### src/rtl/gpr_wport_arb_if.sv
// GPR write-port arbiter bundle: WB and MDU write requests, MDU issue tracking,
// hazard query and the arbitrated GPR write port.
interface gpr_wport_arb_if;
   logic        wb_we;
   logic [4:0]  wb_a;
   logic [31:0] wb_wd;
   logic        md_req;
   logic [4:0]  md_a;
   logic [31:0] md_wd;
   logic        md_gnt;
   logic        md_issue;
   logic [4:0]  md_issue_a;
   logic [4:0]  hz_a1;
   logic [4:0]  hz_a2;
   logic        hz_stall;
   logic        stall_wb;
   logic        gpr_we;
   logic [4:0]  gpr_a3;
   logic [31:0] gpr_wd;
   logic [31:0] busy;

   modport slave (
      input  wb_we, wb_a, wb_wd, md_req, md_a, md_wd, md_issue, md_issue_a, hz_a1, hz_a2,
      output md_gnt, hz_stall, stall_wb, gpr_we, gpr_a3, gpr_wd, busy
   );

   modport master (
      output wb_we, wb_a, wb_wd, md_req, md_a, md_wd, md_issue, md_issue_a, hz_a1, hz_a2,
      input  md_gnt, hz_stall, stall_wb, gpr_we, gpr_a3, gpr_wd, busy
   );
endinterface

### src/rtl/gpr_wport_arb.sv
// Shares the single GPR write port between WB (priority) and the MDU, stalls WB
// when the MDU starves, and tracks pending MDU destinations for hazard detection.
module gpr_wport_arb #(
   parameter int unsigned STARVE_LIMIT = 4
) (
   input logic             clk,
   input logic             reset,
   gpr_wport_arb_if.slave  bus
);

   typedef enum logic [1:0] {StIdle, StWait, StForce} state_e;

   localparam logic [3:0] LimitCnt = 4'(STARVE_LIMIT);

   state_e      state_q;
   logic [3:0]  wait_cnt_q;
   logic [3:0]  cnt_inc;
   logic        stall_q;
   logic        md_gnt;
   logic        lose;
   logic [31:0] busy_q;
   logic [31:0] busy_d;

   assign md_gnt = bus.md_req & ~bus.wb_we;
   assign lose   = bus.md_req & bus.wb_we;

   assign bus.md_gnt   = md_gnt;
   assign bus.gpr_we   = bus.wb_we | md_gnt;
   assign bus.gpr_a3   = bus.wb_we ? bus.wb_a : bus.md_a;
   assign bus.gpr_wd   = bus.wb_we ? bus.wb_wd : bus.md_wd;
   assign bus.stall_wb = stall_q;
   assign bus.busy     = busy_q;
   assign bus.hz_stall = busy_q[bus.hz_a1] | busy_q[bus.hz_a2];

   assign cnt_inc = (wait_cnt_q == 4'hf) ? 4'hf : wait_cnt_q + 4'd1;

   // stall_q mirrors state_q==StForce so stall_wb has no input-to-output path.
   always_ff @(posedge clk or negedge reset) begin
      if (!reset) begin
         state_q    <= StIdle;
         wait_cnt_q <= 4'd0;
         stall_q    <= 1'b0;
      end else begin
         unique case (state_q)
            StIdle: begin
               if (lose) begin
                  wait_cnt_q <= 4'd1;
                  if (LimitCnt == 4'd1) begin
                     state_q <= StForce;
                     stall_q <= 1'b1;
                  end else begin
                     state_q <= StWait;
                  end
               end else begin
                  wait_cnt_q <= 4'd0;
               end
            end
            StWait: begin
               if (md_gnt || !bus.md_req) begin
                  state_q    <= StIdle;
                  wait_cnt_q <= 4'd0;
               end else begin
                  wait_cnt_q <= cnt_inc;
                  if (cnt_inc == LimitCnt) begin
                     state_q <= StForce;
                     stall_q <= 1'b1;
                  end
               end
            end
            StForce: begin
               if (md_gnt || !bus.md_req) begin
                  state_q    <= StIdle;
                  wait_cnt_q <= 4'd0;
                  stall_q    <= 1'b0;
               end
            end
            default: begin
               state_q    <= StIdle;
               wait_cnt_q <= 4'd0;
               stall_q    <= 1'b0;
            end
         endcase
      end
   end

   // Clear first so a same-edge issue to the granted register wins.
   always_comb begin
      busy_d = busy_q;
      if (md_gnt) begin
         busy_d[bus.md_a] = 1'b0;
      end
      if (bus.md_issue && (bus.md_issue_a != 5'd0)) begin
         busy_d[bus.md_issue_a] = 1'b1;
      end
      busy_d[0] = 1'b0;
   end

   always_ff @(posedge clk or negedge reset) begin
      if (!reset) begin
         busy_q <= 32'd0;
      end else begin
         busy_q <= busy_d;
      end
   end

endmodule

### src/flat_wrapper.sv
// flat-port wrapper written by rule: the top's interface ports become plain ports
module gpr_wport_arb_flat 
#(
   parameter int unsigned STARVE_LIMIT = 4
)
  (clk, reset, bus_wb_we, bus_wb_a, bus_wb_wd, bus_md_req, bus_md_a, bus_md_wd, bus_md_issue, bus_md_issue_a, bus_hz_a1, bus_hz_a2, bus_md_gnt, bus_hz_stall, bus_stall_wb, bus_gpr_we, bus_gpr_a3, bus_gpr_wd, bus_busy);
  gpr_wport_arb_if bus_i ();
  input logic clk;
  input logic reset;
  input wire logic [$bits(bus_i.wb_we)-1:0] bus_wb_we;
  input wire logic [$bits(bus_i.wb_a)-1:0] bus_wb_a;
  input wire logic [$bits(bus_i.wb_wd)-1:0] bus_wb_wd;
  input wire logic [$bits(bus_i.md_req)-1:0] bus_md_req;
  input wire logic [$bits(bus_i.md_a)-1:0] bus_md_a;
  input wire logic [$bits(bus_i.md_wd)-1:0] bus_md_wd;
  input wire logic [$bits(bus_i.md_issue)-1:0] bus_md_issue;
  input wire logic [$bits(bus_i.md_issue_a)-1:0] bus_md_issue_a;
  input wire logic [$bits(bus_i.hz_a1)-1:0] bus_hz_a1;
  input wire logic [$bits(bus_i.hz_a2)-1:0] bus_hz_a2;
  output wire logic [$bits(bus_i.md_gnt)-1:0] bus_md_gnt;
  output wire logic [$bits(bus_i.hz_stall)-1:0] bus_hz_stall;
  output wire logic [$bits(bus_i.stall_wb)-1:0] bus_stall_wb;
  output wire logic [$bits(bus_i.gpr_we)-1:0] bus_gpr_we;
  output wire logic [$bits(bus_i.gpr_a3)-1:0] bus_gpr_a3;
  output wire logic [$bits(bus_i.gpr_wd)-1:0] bus_gpr_wd;
  output wire logic [$bits(bus_i.busy)-1:0] bus_busy;
  assign bus_i.wb_we = bus_wb_we;
  assign bus_i.wb_a = bus_wb_a;
  assign bus_i.wb_wd = bus_wb_wd;
  assign bus_i.md_req = bus_md_req;
  assign bus_i.md_a = bus_md_a;
  assign bus_i.md_wd = bus_md_wd;
  assign bus_i.md_issue = bus_md_issue;
  assign bus_i.md_issue_a = bus_md_issue_a;
  assign bus_i.hz_a1 = bus_hz_a1;
  assign bus_i.hz_a2 = bus_hz_a2;
  assign bus_md_gnt = bus_i.md_gnt;
  assign bus_hz_stall = bus_i.hz_stall;
  assign bus_stall_wb = bus_i.stall_wb;
  assign bus_gpr_we = bus_i.gpr_we;
  assign bus_gpr_a3 = bus_i.gpr_a3;
  assign bus_gpr_wd = bus_i.gpr_wd;
  assign bus_busy = bus_i.busy;
  gpr_wport_arb #(.STARVE_LIMIT(STARVE_LIMIT)) u_core (.clk(clk), .reset(reset), .bus(bus_i));
endmodule
### config.mk
export PLATFORM = asap7
export DESIGN_NAME = gpr_wport_arb_flat
export DESIGN_NICKNAME = d
export VERILOG_FILES = /design/src/rtl/gpr_wport_arb_if.sv /design/src/rtl/gpr_wport_arb.sv /design/src/flat_wrapper.sv
export SDC_FILE = /design/constraint.sdc
export NUM_CORES = 1
export LEC_CHECK = 0
export BUFFER_PORTS_ARGS = -buffer_cell BUFx2_ASAP7_75t_R
export CORE_MARGIN = 1.5
export CORE_UTILIZATION = 30
export CORNER = BC
export DETAILED_ROUTE_END_ITERATION = 16
export HOLD_SLACK_MARGIN = 15.0
export PLACE_DENSITY = 0.65
export SLEW_MARGIN = 20
export SYNTH_ARGS = -nofsm -noshare
export SYNTH_HDL_FRONTEND = slang
export SYNTH_SLANG_ARGS = --single-unit
### constraint.sdc
# times in ps, capacitances in fF
create_clock -name clk -period 180 [get_ports clk]
set_input_delay 18 -clock clk [delete_from_list [all_inputs] [get_ports clk]]
set_output_delay 18 -clock clk [all_outputs]
set_load 1 [all_outputs]
==> out/metrics.cfg, run 1 <==
[floorplan]
start_util_pct = 30.6
io_pins = 167
floorplan.die_area_sq_um = 235
fp.dieW_um = 15.3
die_height_um = 15.3
core_area_sq_um = 149
floorplan.rows = 45

[route]
final_antenna_net_count = 0
route.vias.total = 4626
wl_per_cell_um = 2.03
m3_length_um = 640
drt-m2-wl_um = 522
vias_per_cell = 6.27
routed_wl_um = 1500
drcViolationCount = 0
drt-initial-drc-count = 133
drt_pass1_iterations = 4
routed_length_on_m4_um = 289

[finish]
flow.area_growth_from_synthesis_pct = 45.9
layout.core_utilization_pct = 44.6
num-nets-final = 741
final.fill_count = 794
final_layout_size_suffix_gt1_share_pct = 48.9
num_antenna_cells = 0

[synth]
synthTopCellsByArea = DFFASRHQNx1, AO21x1, AND2x2
area_fraction_in_compound_gates_after_synthesis_pct = 33.5
dominant_combinational_cell_family_by_area_after_synthesis = compound AO/OA/AOI/OAI gates
synth-simple-area-share_pct = 24.3
synth_largest_type_area_fraction_pct = 31.6
synthesis.instances = 395
post_synth_xor_area_fraction_pct = 0
syn_avg_cell_area_sq_um = 0.115
synth-seq-area-share_pct = 31.6
post_synth_num_cell_types = 29
synthAdderAreaFrac_pct = 0
mappedNetlistArea_sq_um = 45.5
postSynth.asyncResetShare_pct = 100
synth-main-ff-cell = DFFASRHQNx1
synth.yosys.warnings = 1
synth_top_area_cell = DFFASRHQNx1
synth-seq-cells = 38

[global_routing]
track_usage_pct = 7.63
via_count_of_the_first_global_routing_pass = 4512
grt_pass1_wl_um = 2280
global_routing_m2_resource_utilization_pct = 15.5
grt_overflow_total = 0
gr-usage-m3_pct = 14.2
grt_start_max_net_pins = 39
grt.busiest_layer = M2
globalRoutem4Util_pct = 6.20

[timing]
grt_setup_unrepaired = true
worst-slew-pin-transition_ps = 134
drv_slew = 0
final.setup_skew_ps = 2.66
setup_slack_of_the_critical_path_after_layout_ps = -56.2
period_needed_ps = 236
maximum_clock_rate_mhz = 4230
finalHoldViolCount = 0
worst_slew_margin_rel_pct = 58.2
setup_viol = 1
post-route-period-util_pct = 131

[setup_path]
crit_type = reg -> out
critical-path-slowest-cell = DFFASRHQNx1
worst_ep_required_time_ps = 162
critical_path.endpoint_type = primary output
critical_path.startpoint = u_core.bus.busy[14]$_DFF_PN0_
crit_path_max_fanout = 3
critical_path.max_stage_delay_ps = 51
crit_chain = INVx1, OA211x2, OA21x2, OR4x1, AND3x1, AO221x1, BUFx3
reg_to_reg_startpoint = u_core.wait_cnt_q[1]$_DFFE_PN0P_
startpoint_type = flop
worst_ep_arrival_time_ps = 218

[cts]
cts-buffers-inserted = 5
htree_num_levels = 2
ctsLongestPathBuffers = 2
clk_pin_slew_ps = 17
clk_root_buffer_cell = BUFx4
worst_skew_pair.late_latency_ps = 43
cts_tree = built
clock_sink_count = 38

[status]
failed_checks = setup timing
outcome = finished with violations

[placement]
port-buffer-count = 165
gpl_congestion = 0.602
post-dp-hpwl_um = 1290

[job]
timing.max_cap.violations = 0

[pwr]
fin_total_pwr_mw = 1.25
powerDensity_nw_per_um2 = 18800
static-leakage-power_nw = 38.2
ir_worst_vdd_mv = 4.01

[min_path]
holdCritPathClass = in -> async

critical path: cells and delay by family (launching register included):
family,cells,cell delay [ps]
DFF,1,51
buffers and inverters,2,26
and+or+nand+nor,2,36
AOI/OAI and AO/OA,3,62
flip-flops by register name (all words and copies together), names as in the netlist:
signal / cells
u_core.bus.busy: 31
u_core.wait_cnt_q: 4
u_core.state_q: 2
u_core.bus.stall_wb: 1
kinds of logic after synthesis:
family / Yosys count
compound gates: 147
buf+inv: 83
flops: 38
other cells: 2
simple gates: 125
synthesized netlist by cell type, types with 2 or more instances:
cell type,n
INVx1,60
AO221x1,3
NOR2x1,3
BUFx2,14
AND2x2,47
AO22x1,2
NAND2x1,26
BUFx3,4
BUFx6f,2
OA21x2,5
DFFASRHQNx1,38
AND3x1,20
OR4x1,8
OA211x2,25
AO21x1,74
OAI21x1,32
OR3x1,19
AOI221x1,2
per-layer routing:
metal / up-vias / part of all wire [%]
M6: 0 / 0
M2: 2400 / 35
M3: 370 / 43
M5: 0 / 3.0
M7: - / 0
M4: 47 / 19
M1: 1809 / -
where the power goes:
part	internal (mW)	leakage (nW)	switching (mW)
combinational	0.346	32.7	0.259
sequential	0.353	4.66	0.0498
clock	0.132	0.826	0.112
total	0.831	38.2	0.421
path summary, 6_finish.rpt:
kind                                                    endpoint  slack, ps  cells past startpoint
worst max-delay path                                bus_hz_stall        -56                      7
worst min-delay path               u_core.state_q[0]$_DFFE_PN0P_         16                      3
worst max register to register   u_core.bus.stall_wb$_DFFE_PN0P_         11                      5
worst min register to register  u_core.wait_cnt_q[3]$_DFFE_PN0P_         46                      1
max in group asynchronous          u_core.bus.busy[12]$_DFF_PN0_        131                      3
min in group clk                    u_core.bus.busy[8]$_DFF_PN0_         16                      3
stage by stage:
step / instances / instance area [sq um] / worst slack (ps) / hold WS [ps] / TNS [ps]
floorplan: 432 / 47.2 / 7.90 / 1.10 / 0
global placement: 711 / 64.0 / -11.2 / 38.0 / -11.2
detailed placement: 711 / 64.0 / -11.9 / 38.3 / -11.9
CTS: 736 / 66.3 / -55.1 / 15.1 / -55.1
global route: 738 / 66.5 / -63.4 / 15.5 / -64.6
finish: 738 / 66.5 / -56.2 / 15.5 / -56.2
what timing repair did:
| item | CTS | global route |
|---|---|---|
| setup buffers | 4 | 2 |
| hold endpoints to repair | 70 | 0 |
| resized for setup | 1 | 0 |
| hold buffers | 13 | 0 |
| pin swaps | 10 | 0 |
| endpoints found under the setup margin | 1 | 1 |
layout make-up:
cell class                      instances  area, sq um  share of cell area [%]
Tap cell                               90         2.62                    3.95
Tie cell                               39         1.71                    2.57
Sequential cell                        38         14.4                    21.7
Clock buffer                            7        0.919                    1.38
Timing Repair Buffer                  230         17.7                    26.7
Multi-Input combinational cell        272         26.3                    39.6
Clock inverter                          1       0.0875                   0.132
Inverter                               61         2.68                    4.04
cell usage in the layout (no fill, tap or decap), drive strengths merged:
cell       instances
BUF              237
AO21              74
INV               62
AND2              47
DFFASRHQN         38
TIEHI             38
OAI21             32
NAND2             26
OA211             25
AND3              20
OR3               19
OR4                8
OA21               5
AO221              3
NOR2               3
AOI221             2
AO22               2
OR2                1
AND4               1
AO32               1
AOI21              1
OAI22              1
AOI22              1
TIELO              1
Power figures use the tool's default switching activity.
==> run 2, diff against run 1 <==
--- a/config.mk
+++ b/config.mk
@@ -6,6 +6,7 @@
 export NUM_CORES = 1
 export LEC_CHECK = 0
 export BUFFER_PORTS_ARGS = -buffer_cell BUFx2_ASAP7_75t_R
+export CORE_ASPECT_RATIO = 0.5
 export CORE_MARGIN = 1.5
 export CORE_UTILIZATION = 30
 export CORNER = BC
==> run 2 against run 1 <==
Against the previous run: the flow still finishes with violations (setup timing); critical path type unchanged; non-clock buffer count rose by 2; largest cell class unchanged; count of clock-buffer cells in the layout unchanged; global-route usage hardly changed; via count increased by 2.0%.
==> out/metrics.cfg, run 2 (same netlist as run 1, synthesis figures left out) <==
[finish]
final_layout_size_suffix_gt1_share_pct = 49.2  ; +0.31 points
num-nets-final = 743  ; +0.27%
ff_latch_area_sq_um = 14.4  ; unchanged
mostFrequentLayoutCell = BUFx2
num_antenna_cells = 0  ; unchanged
post_layout_nonfiller_instances = 712  ; -3.5%
layout_common_cells = BUFx2, AO21x1, INVx1
largest_register_ffs = 31  ; unchanged
flow.area_growth_from_synthesis_pct = 45.3
multiInputGateArea_sq_um = 26.3  ; unchanged
final.fill_count = 814  ; +2.5%

[setup_path]
crit_path_max_fanout = 3  ; unchanged
r2r_cells = 4  ; -1
crit_type = reg -> out
critical_path.max_stage_delay_ps = 52  ; about the same
rr_endpoint = u_core.bus.stall_wb$_DFFE_PN0P_
worst_ep_arrival_time_ps = 216  ; -2 ps
critical-path-top-delay-family = compound AO/OA/AOI/OAI gates
startpoint_type = flop
reg_to_reg_startpoint = u_core.wait_cnt_q[1]$_DFFE_PN0P_
r2r_slack_ps = 25  ; +14 ps
crit_chain = INVx1, OA211x2, OA21x2, OR4x1, AND3x1, AO221x1, BUFx3
critical-path-slowest-cell = DFFASRHQNx1
critical_path.endpoint_type = primary output
worst_ep_required_time_ps = 162  ; about the same
crit_buf_inv = 2  ; unchanged

[placement]
post-dp-hpwl_um = 1280  ; -0.38%
cell_total_after_placement = 690  ; -3.0%
port-buffer-count = 165  ; unchanged
gpl_congestion = 0.594  ; -1.2%

[global_routing]
grt_start_max_net_pins = 39  ; unchanged
grt.busiest_layer = M2
gr-usage-m3_pct = 13.8  ; -0.43 points
globalRoutem4Util_pct = 4.89  ; -1.3 points
grt_pass1_wl_um = 2330  ; +2.2%
via_count_of_the_first_global_routing_pass = 4593  ; +1.8%
track_usage_pct = 7.58  ; -0.049 points
grt_overflow_total = 0  ; unchanged
global_routing_m2_resource_utilization_pct = 16.2  ; +0.70 points

[pwr]
powerDensity_nw_per_um2 = 19000  ; +0.81%
ir_worst_vdd_mv = 5.16  ; +29%
static-leakage-power_nw = 39.0  ; +2.0%

[cts]
worst_skew_pair.late_latency_ps = 41  ; about the same
cts_tree = built
cts-buffers-inserted = 5  ; unchanged
htree_num_levels = 2  ; unchanged
clk_pin_slew_ps = 18  ; about the same
clock_sink_count = 38  ; unchanged
ctsLongestPathBuffers = 2  ; unchanged
clk_root_buffer_cell = BUFx4

[timing]
grt_setup_unrepaired = true
worst_slew_margin_rel_pct = 58.3  ; about the same
post-route-period-util_pct = 130  ; -1.1 points
final.setup_skew_ps = 1.70  ; -0.967 ps
worst-slew-pin-transition_ps = 134  ; -0.0614 ps
maximum_clock_rate_mhz = 4270  ; +0.84%
setup_slack_of_the_critical_path_after_layout_ps = -54.2  ; +1.97 ps
period_needed_ps = 234  ; -1.97 ps
setup_viol = 1  ; unchanged
final.hold.worst_slack_ps = 15.6  ; +0.0854 ps
finalHoldViolCount = 0  ; unchanged
drv_slew = 0  ; unchanged

[status]
outcome = finished with violations
failed_checks = setup timing

[floorplan]
floorplan.rows = 31  ; -31%
die_height_um = 11.7  ; -24%
fp.dieW_um = 20.4  ; +33%
start_util_pct = 31.3  ; +0.71 points
io_pins = 167  ; unchanged
floorplan.die_area_sq_um = 239  ; +1.9%
core_area_sq_um = 146  ; -2.3%

[route]
vias_per_cell = 6.63  ; +5.7%
wl_per_cell_um = 2.13  ; +5.0%
route.vias.total = 4719  ; +2.0%
drt_pass1_iterations = 4  ; unchanged
final_antenna_net_count = 0  ; unchanged
drcViolationCount = 0  ; unchanged
routed_wl_um = 1520  ; +1.3%
drt-initial-drc-count = 109  ; -18%

[job]
timing.max_cap.violations = 0  ; unchanged

[min_path]
holdCritPathClass = in -> async

-- run 2: worst reg2reg max path, stage by stage (launching register included) --
cell	delay (ps)
DFFASRHQNx1	58
NOR2x1	18
AND4x1	29
AO22x1	19
AO32x1	18
-- run 2: layout make-up --
| type | instances | share of cell area [%] |
|---|---|---|
| tie | 39 | 2.58 |
| sequential | 38 | 21.8 |
| clock buffer | 7 | 1.39 |
| tap | 62 | 2.73 |
| clock inverter | 1 | 0.132 |
| timing repair buffer | 232 | 27.6 |
| inverter | 61 | 4.07 |
| multi-input combinational | 272 | 39.8 |
-- run 2: where the power goes --
group / internal, mW / switching (mW)
Clock: 0.132 / 0.113
Combinational: 0.347 / 0.262
Sequential: 0.353 / 0.0485
Total: 0.833 / 0.424
-- run 2: per-layer routing --
layer / wire, um / up-vias
M7: 0 / -
M6: 0 / 0
M5: 87 / 0
M4: 242 / 86
M3: 633 / 365
M2: 552 / 2455
M1: - / 1813
-- run 2: per-stage QoR --
step                      worst slack [ps]  instance area, sq um  util [%]  power (mW)  TNS [ps]
after floorplan                       7.90                  47.2         -       0.727         0
after global placement               -11.0                  64.0      44.0       0.999     -11.0
after detailed placement             -11.0                  64.0      44.0        1.00     -11.0
after CTS                            -53.8                  66.6      45.8        1.28      -102
after global routing                 -59.2                  66.2      45.5        1.30     -59.2
final                                -54.2                  66.2      45.5        1.26     -54.2
-- run 2: worst max path at each step --
stage                                        from            to  slack [ps]  cells after the start
finish              u_core.bus.busy[10]$_DFF_PN0_  bus_hz_stall         -54                      7
global route         u_core.bus.busy[3]$_DFF_PN0_  bus_hz_stall         -59                      7
CTS                  u_core.bus.busy[3]$_DFF_PN0_  bus_hz_stall         -54                      7
detailed placement                   bus_hz_a2[0]  bus_hz_stall         -11                      9
global placement                     bus_hz_a2[0]  bus_hz_stall         -11                      9
floorplan           u_core.bus.busy[15]$_DFF_PN0_  bus_hz_stall           8                      6
-- run 2: timing repair --
action	CTS	global route
endpoints found under the hold margin	67	0
gates resized for setup	4	0
pin swaps	5	1
cloned	0	0
hold buffers	10	0
endpoints found under the setup margin	1	2
setup buffers	9	1
==> run 3, diff against run 2 <==
==> constraint.sdc (replaced) <==
# times in ps, capacitances in fF
create_clock -name clk -period 240 [get_ports clk]
set_input_delay 24 -clock clk [delete_from_list [all_inputs] [get_ports clk]]
set_output_delay 24 -clock clk [all_outputs]
set_load 1 [all_outputs]
==> run 3 against run 2 <==
Against the previous run: the flow still finishes with violations (setup timing); sequential cell count unchanged; routed wire length down 1.3%; sequential power down 23%; register-to-register slack better by 59 ps; worst hold slack better by 0.12 ps; worst setup slack better by 51 ps.
==> out/metrics.cfg, run 3 (same netlist as run 1, synthesis figures left out) <==
[status]
outcome = finished with violations
failed_checks = setup timing

[route]
m3_length_um = 616  ; -2.7%
routed_wl_um = 1500  ; -1.3%
drt_pass1_iterations = 4  ; unchanged
routed_length_on_m4_um = 246  ; +1.7%
drcViolationCount = 0  ; unchanged
route.vias.total = 4522  ; -4.2%
drt-initial-drc-count = 145  ; +33%
drt-m2-wl_um = 547  ; -0.91%
wl_per_cell_um = 2.24  ; +5.3%
final_antenna_net_count = 0  ; unchanged
vias_per_cell = 6.77  ; +2.1%

[setup_path]
crit_type = reg -> out
crit_path_max_fanout = 4  ; +1
critical_path.startpoint = u_core.bus.busy[17]$_DFF_PN0_
critical-path-slowest-cell = DFFASRHQNx1
worst_path_most_repeated_cell = OA211x2
critical_path.endpoint_type = primary output
reg_to_reg_startpoint = u_core.state_q[1]$_DFFE_PN0P_
worst_ep_required_time_ps = 216  ; +54 ps
startpoint_type = flop
crit_chain = NAND2x1, OA211x2, OR4x1, OA211x2, AO221x1, BUFx3
worst_ep_arrival_time_ps = 220  ; +3 ps
critical_path.max_stage_delay_ps = 56  ; +4 ps

[finish]
largest_register_ffs = 31  ; unchanged
layout_common_cells = BUFx2, AO21x1, INVx1
num_antenna_cells = 0  ; unchanged
flow.area_growth_from_synthesis_pct = 35.4
num-nets-final = 699  ; -5.9%
mostFrequentLayoutCell = BUFx2
layout.core_utilization_pct = 42.4  ; -3.1 points
final_layout_size_suffix_gt1_share_pct = 45.4  ; -3.9 points

[cts]
clk_pin_slew_ps = 19  ; about the same
cts_tree = built
clock_sink_count = 38  ; unchanged
clk_root_buffer_cell = BUFx4
worst_skew_pair.late_latency_ps = 42  ; about the same
cts-buffers-inserted = 5  ; unchanged
ctsLongestPathBuffers = 2  ; unchanged
htree_num_levels = 2  ; unchanged

[pwr]
powerDensity_nw_per_um2 = 13700  ; -28%
static-leakage-power_nw = 34.6  ; -11%
fin_total_pwr_uw = 847  ; -33%
ir_worst_vdd_mv = 3.59  ; -31%

[placement]
port-buffer-count = 165  ; unchanged
pre_cts_setup_slack_ps = 32.8  ; +43.8 ps
post-dp-hpwl_um = 1230  ; -3.9%
gpl_congestion = 0.589  ; -0.96%

[timing]
timing.setup.tns_ps = -3.61  ; +50.6 ps
drv_slew = 0  ; unchanged
post-route-period-util_pct = 102
grt_setup_unrepaired = true
period_needed_ps = 244
finalHoldViolCount = 0  ; unchanged
setup_slack_of_the_critical_path_after_layout_ps = -3.61  ; +50.6 ps
maximum_clock_rate_mhz = 4100
worst_slew_margin_rel_pct = 61.6  ; +3.3 points
final.setup_skew_ps = 1.89  ; +0.195 ps
worst-slew-pin-transition_ps = 123  ; -10.6 ps
setup_viol = 1  ; unchanged

[floorplan]
core_area_sq_um = 146  ; unchanged
fp.dieW_um = 20.4  ; unchanged
start_util_pct = 31.3  ; unchanged
floorplan.rows = 31  ; unchanged
floorplan.die_area_sq_um = 239  ; unchanged
io_pins = 167  ; unchanged
die_height_um = 11.7  ; unchanged

[global_routing]
grt_pass1_wl_um = 2240  ; -3.5%
track_usage_pct = 7.39  ; -0.20 points
grt_overflow_total = 0  ; unchanged
grt_start_max_net_pins = 35  ; -10%
via_count_of_the_first_global_routing_pass = 4274  ; -6.9%

[job]
timing.max_cap.violations = 0  ; unchanged

[min_path]
holdCritPathClass = in -> async

-- run 3: cell types whose count changed in the layout (fill, tap and decap cells not counted), sizes merged --
cell	previous run	this run
BUF	239	193
INV	62	64
-- run 3: worst paths after layout --
path | slack [ps] | depth (start not counted) | endpoint
setup / recovery | -4 | 6 | bus_hz_stall
hold / removal | 16 | 3 | u_core.wait_cnt_q[0]$_DFFE_PN0P_
setup reg to reg | 84 | 4 | u_core.wait_cnt_q[3]$_DFFE_PN0P_
hold reg to reg | 46 | 1 | u_core.wait_cnt_q[3]$_DFFE_PN0P_
max in group asynchronous | 171 | 4 | u_core.wait_cnt_q[2]$_DFFE_PN0P_
min in group clk | 23 | 3 | u_core.bus.busy[8]$_DFF_PN0_
-- run 3: critical path: cells and delay by family, from the launching register on --
kind / cells / cell delay (ps)
buffers and inverters: 1 / 13
AO/OA/AOI/OAI: 3 / 74
flip-flops: 1 / 56
AND/OR/NAND/NOR: 2 / 34
-- run 3: per-layer routing --
metal | global-route usage, % | share of wire [%]
M2 | 15.4 | 37
M3 | 13.3 | 41
M4 | 5.07 | 16
M5 | 2.62 | 5.7
M6 | 0 | 0
M7 | 0 | 0
-- run 3: through the flow --
step	hold slack, ps	instances	area [sq um]
global placement	45.4	641	59.4
floorplan	7.10	432	47.2
global route	19.1	668	61.7
CTS	20.8	664	61.3
finish	15.7	668	61.7
detailed placement	46.1	641	59.4
-- run 3: cell type report --
type / count / area (sq um)
repair buffers: 188 / 14.0
flip-flops and latches: 38 / 14.4
fillers: 817 / 83.9
well taps: 62 / 1.81
clock buffers: 5 / 0.510
multi-input cells: 272 / 26.3
inverters: 61 / 2.68
tie cells: 39 / 1.71
clock inverters: 3 / 0.248
-- run 3: where the power goes --
group,internal [mW],switching (mW),total (mW)
clock network,0.0580,0.0912,0.149
registers,0.265,0.0431,0.308
logic,0.211,0.179,0.390
-- run 3: timing repair --
action,4_1_cts,5_1_grt
pin swaps,1,3
setup buffers,6,4
resized for setup,1,0
setup endpoints to repair,1,1
hold buffers,9,0
endpoints found under the hold margin,63,0
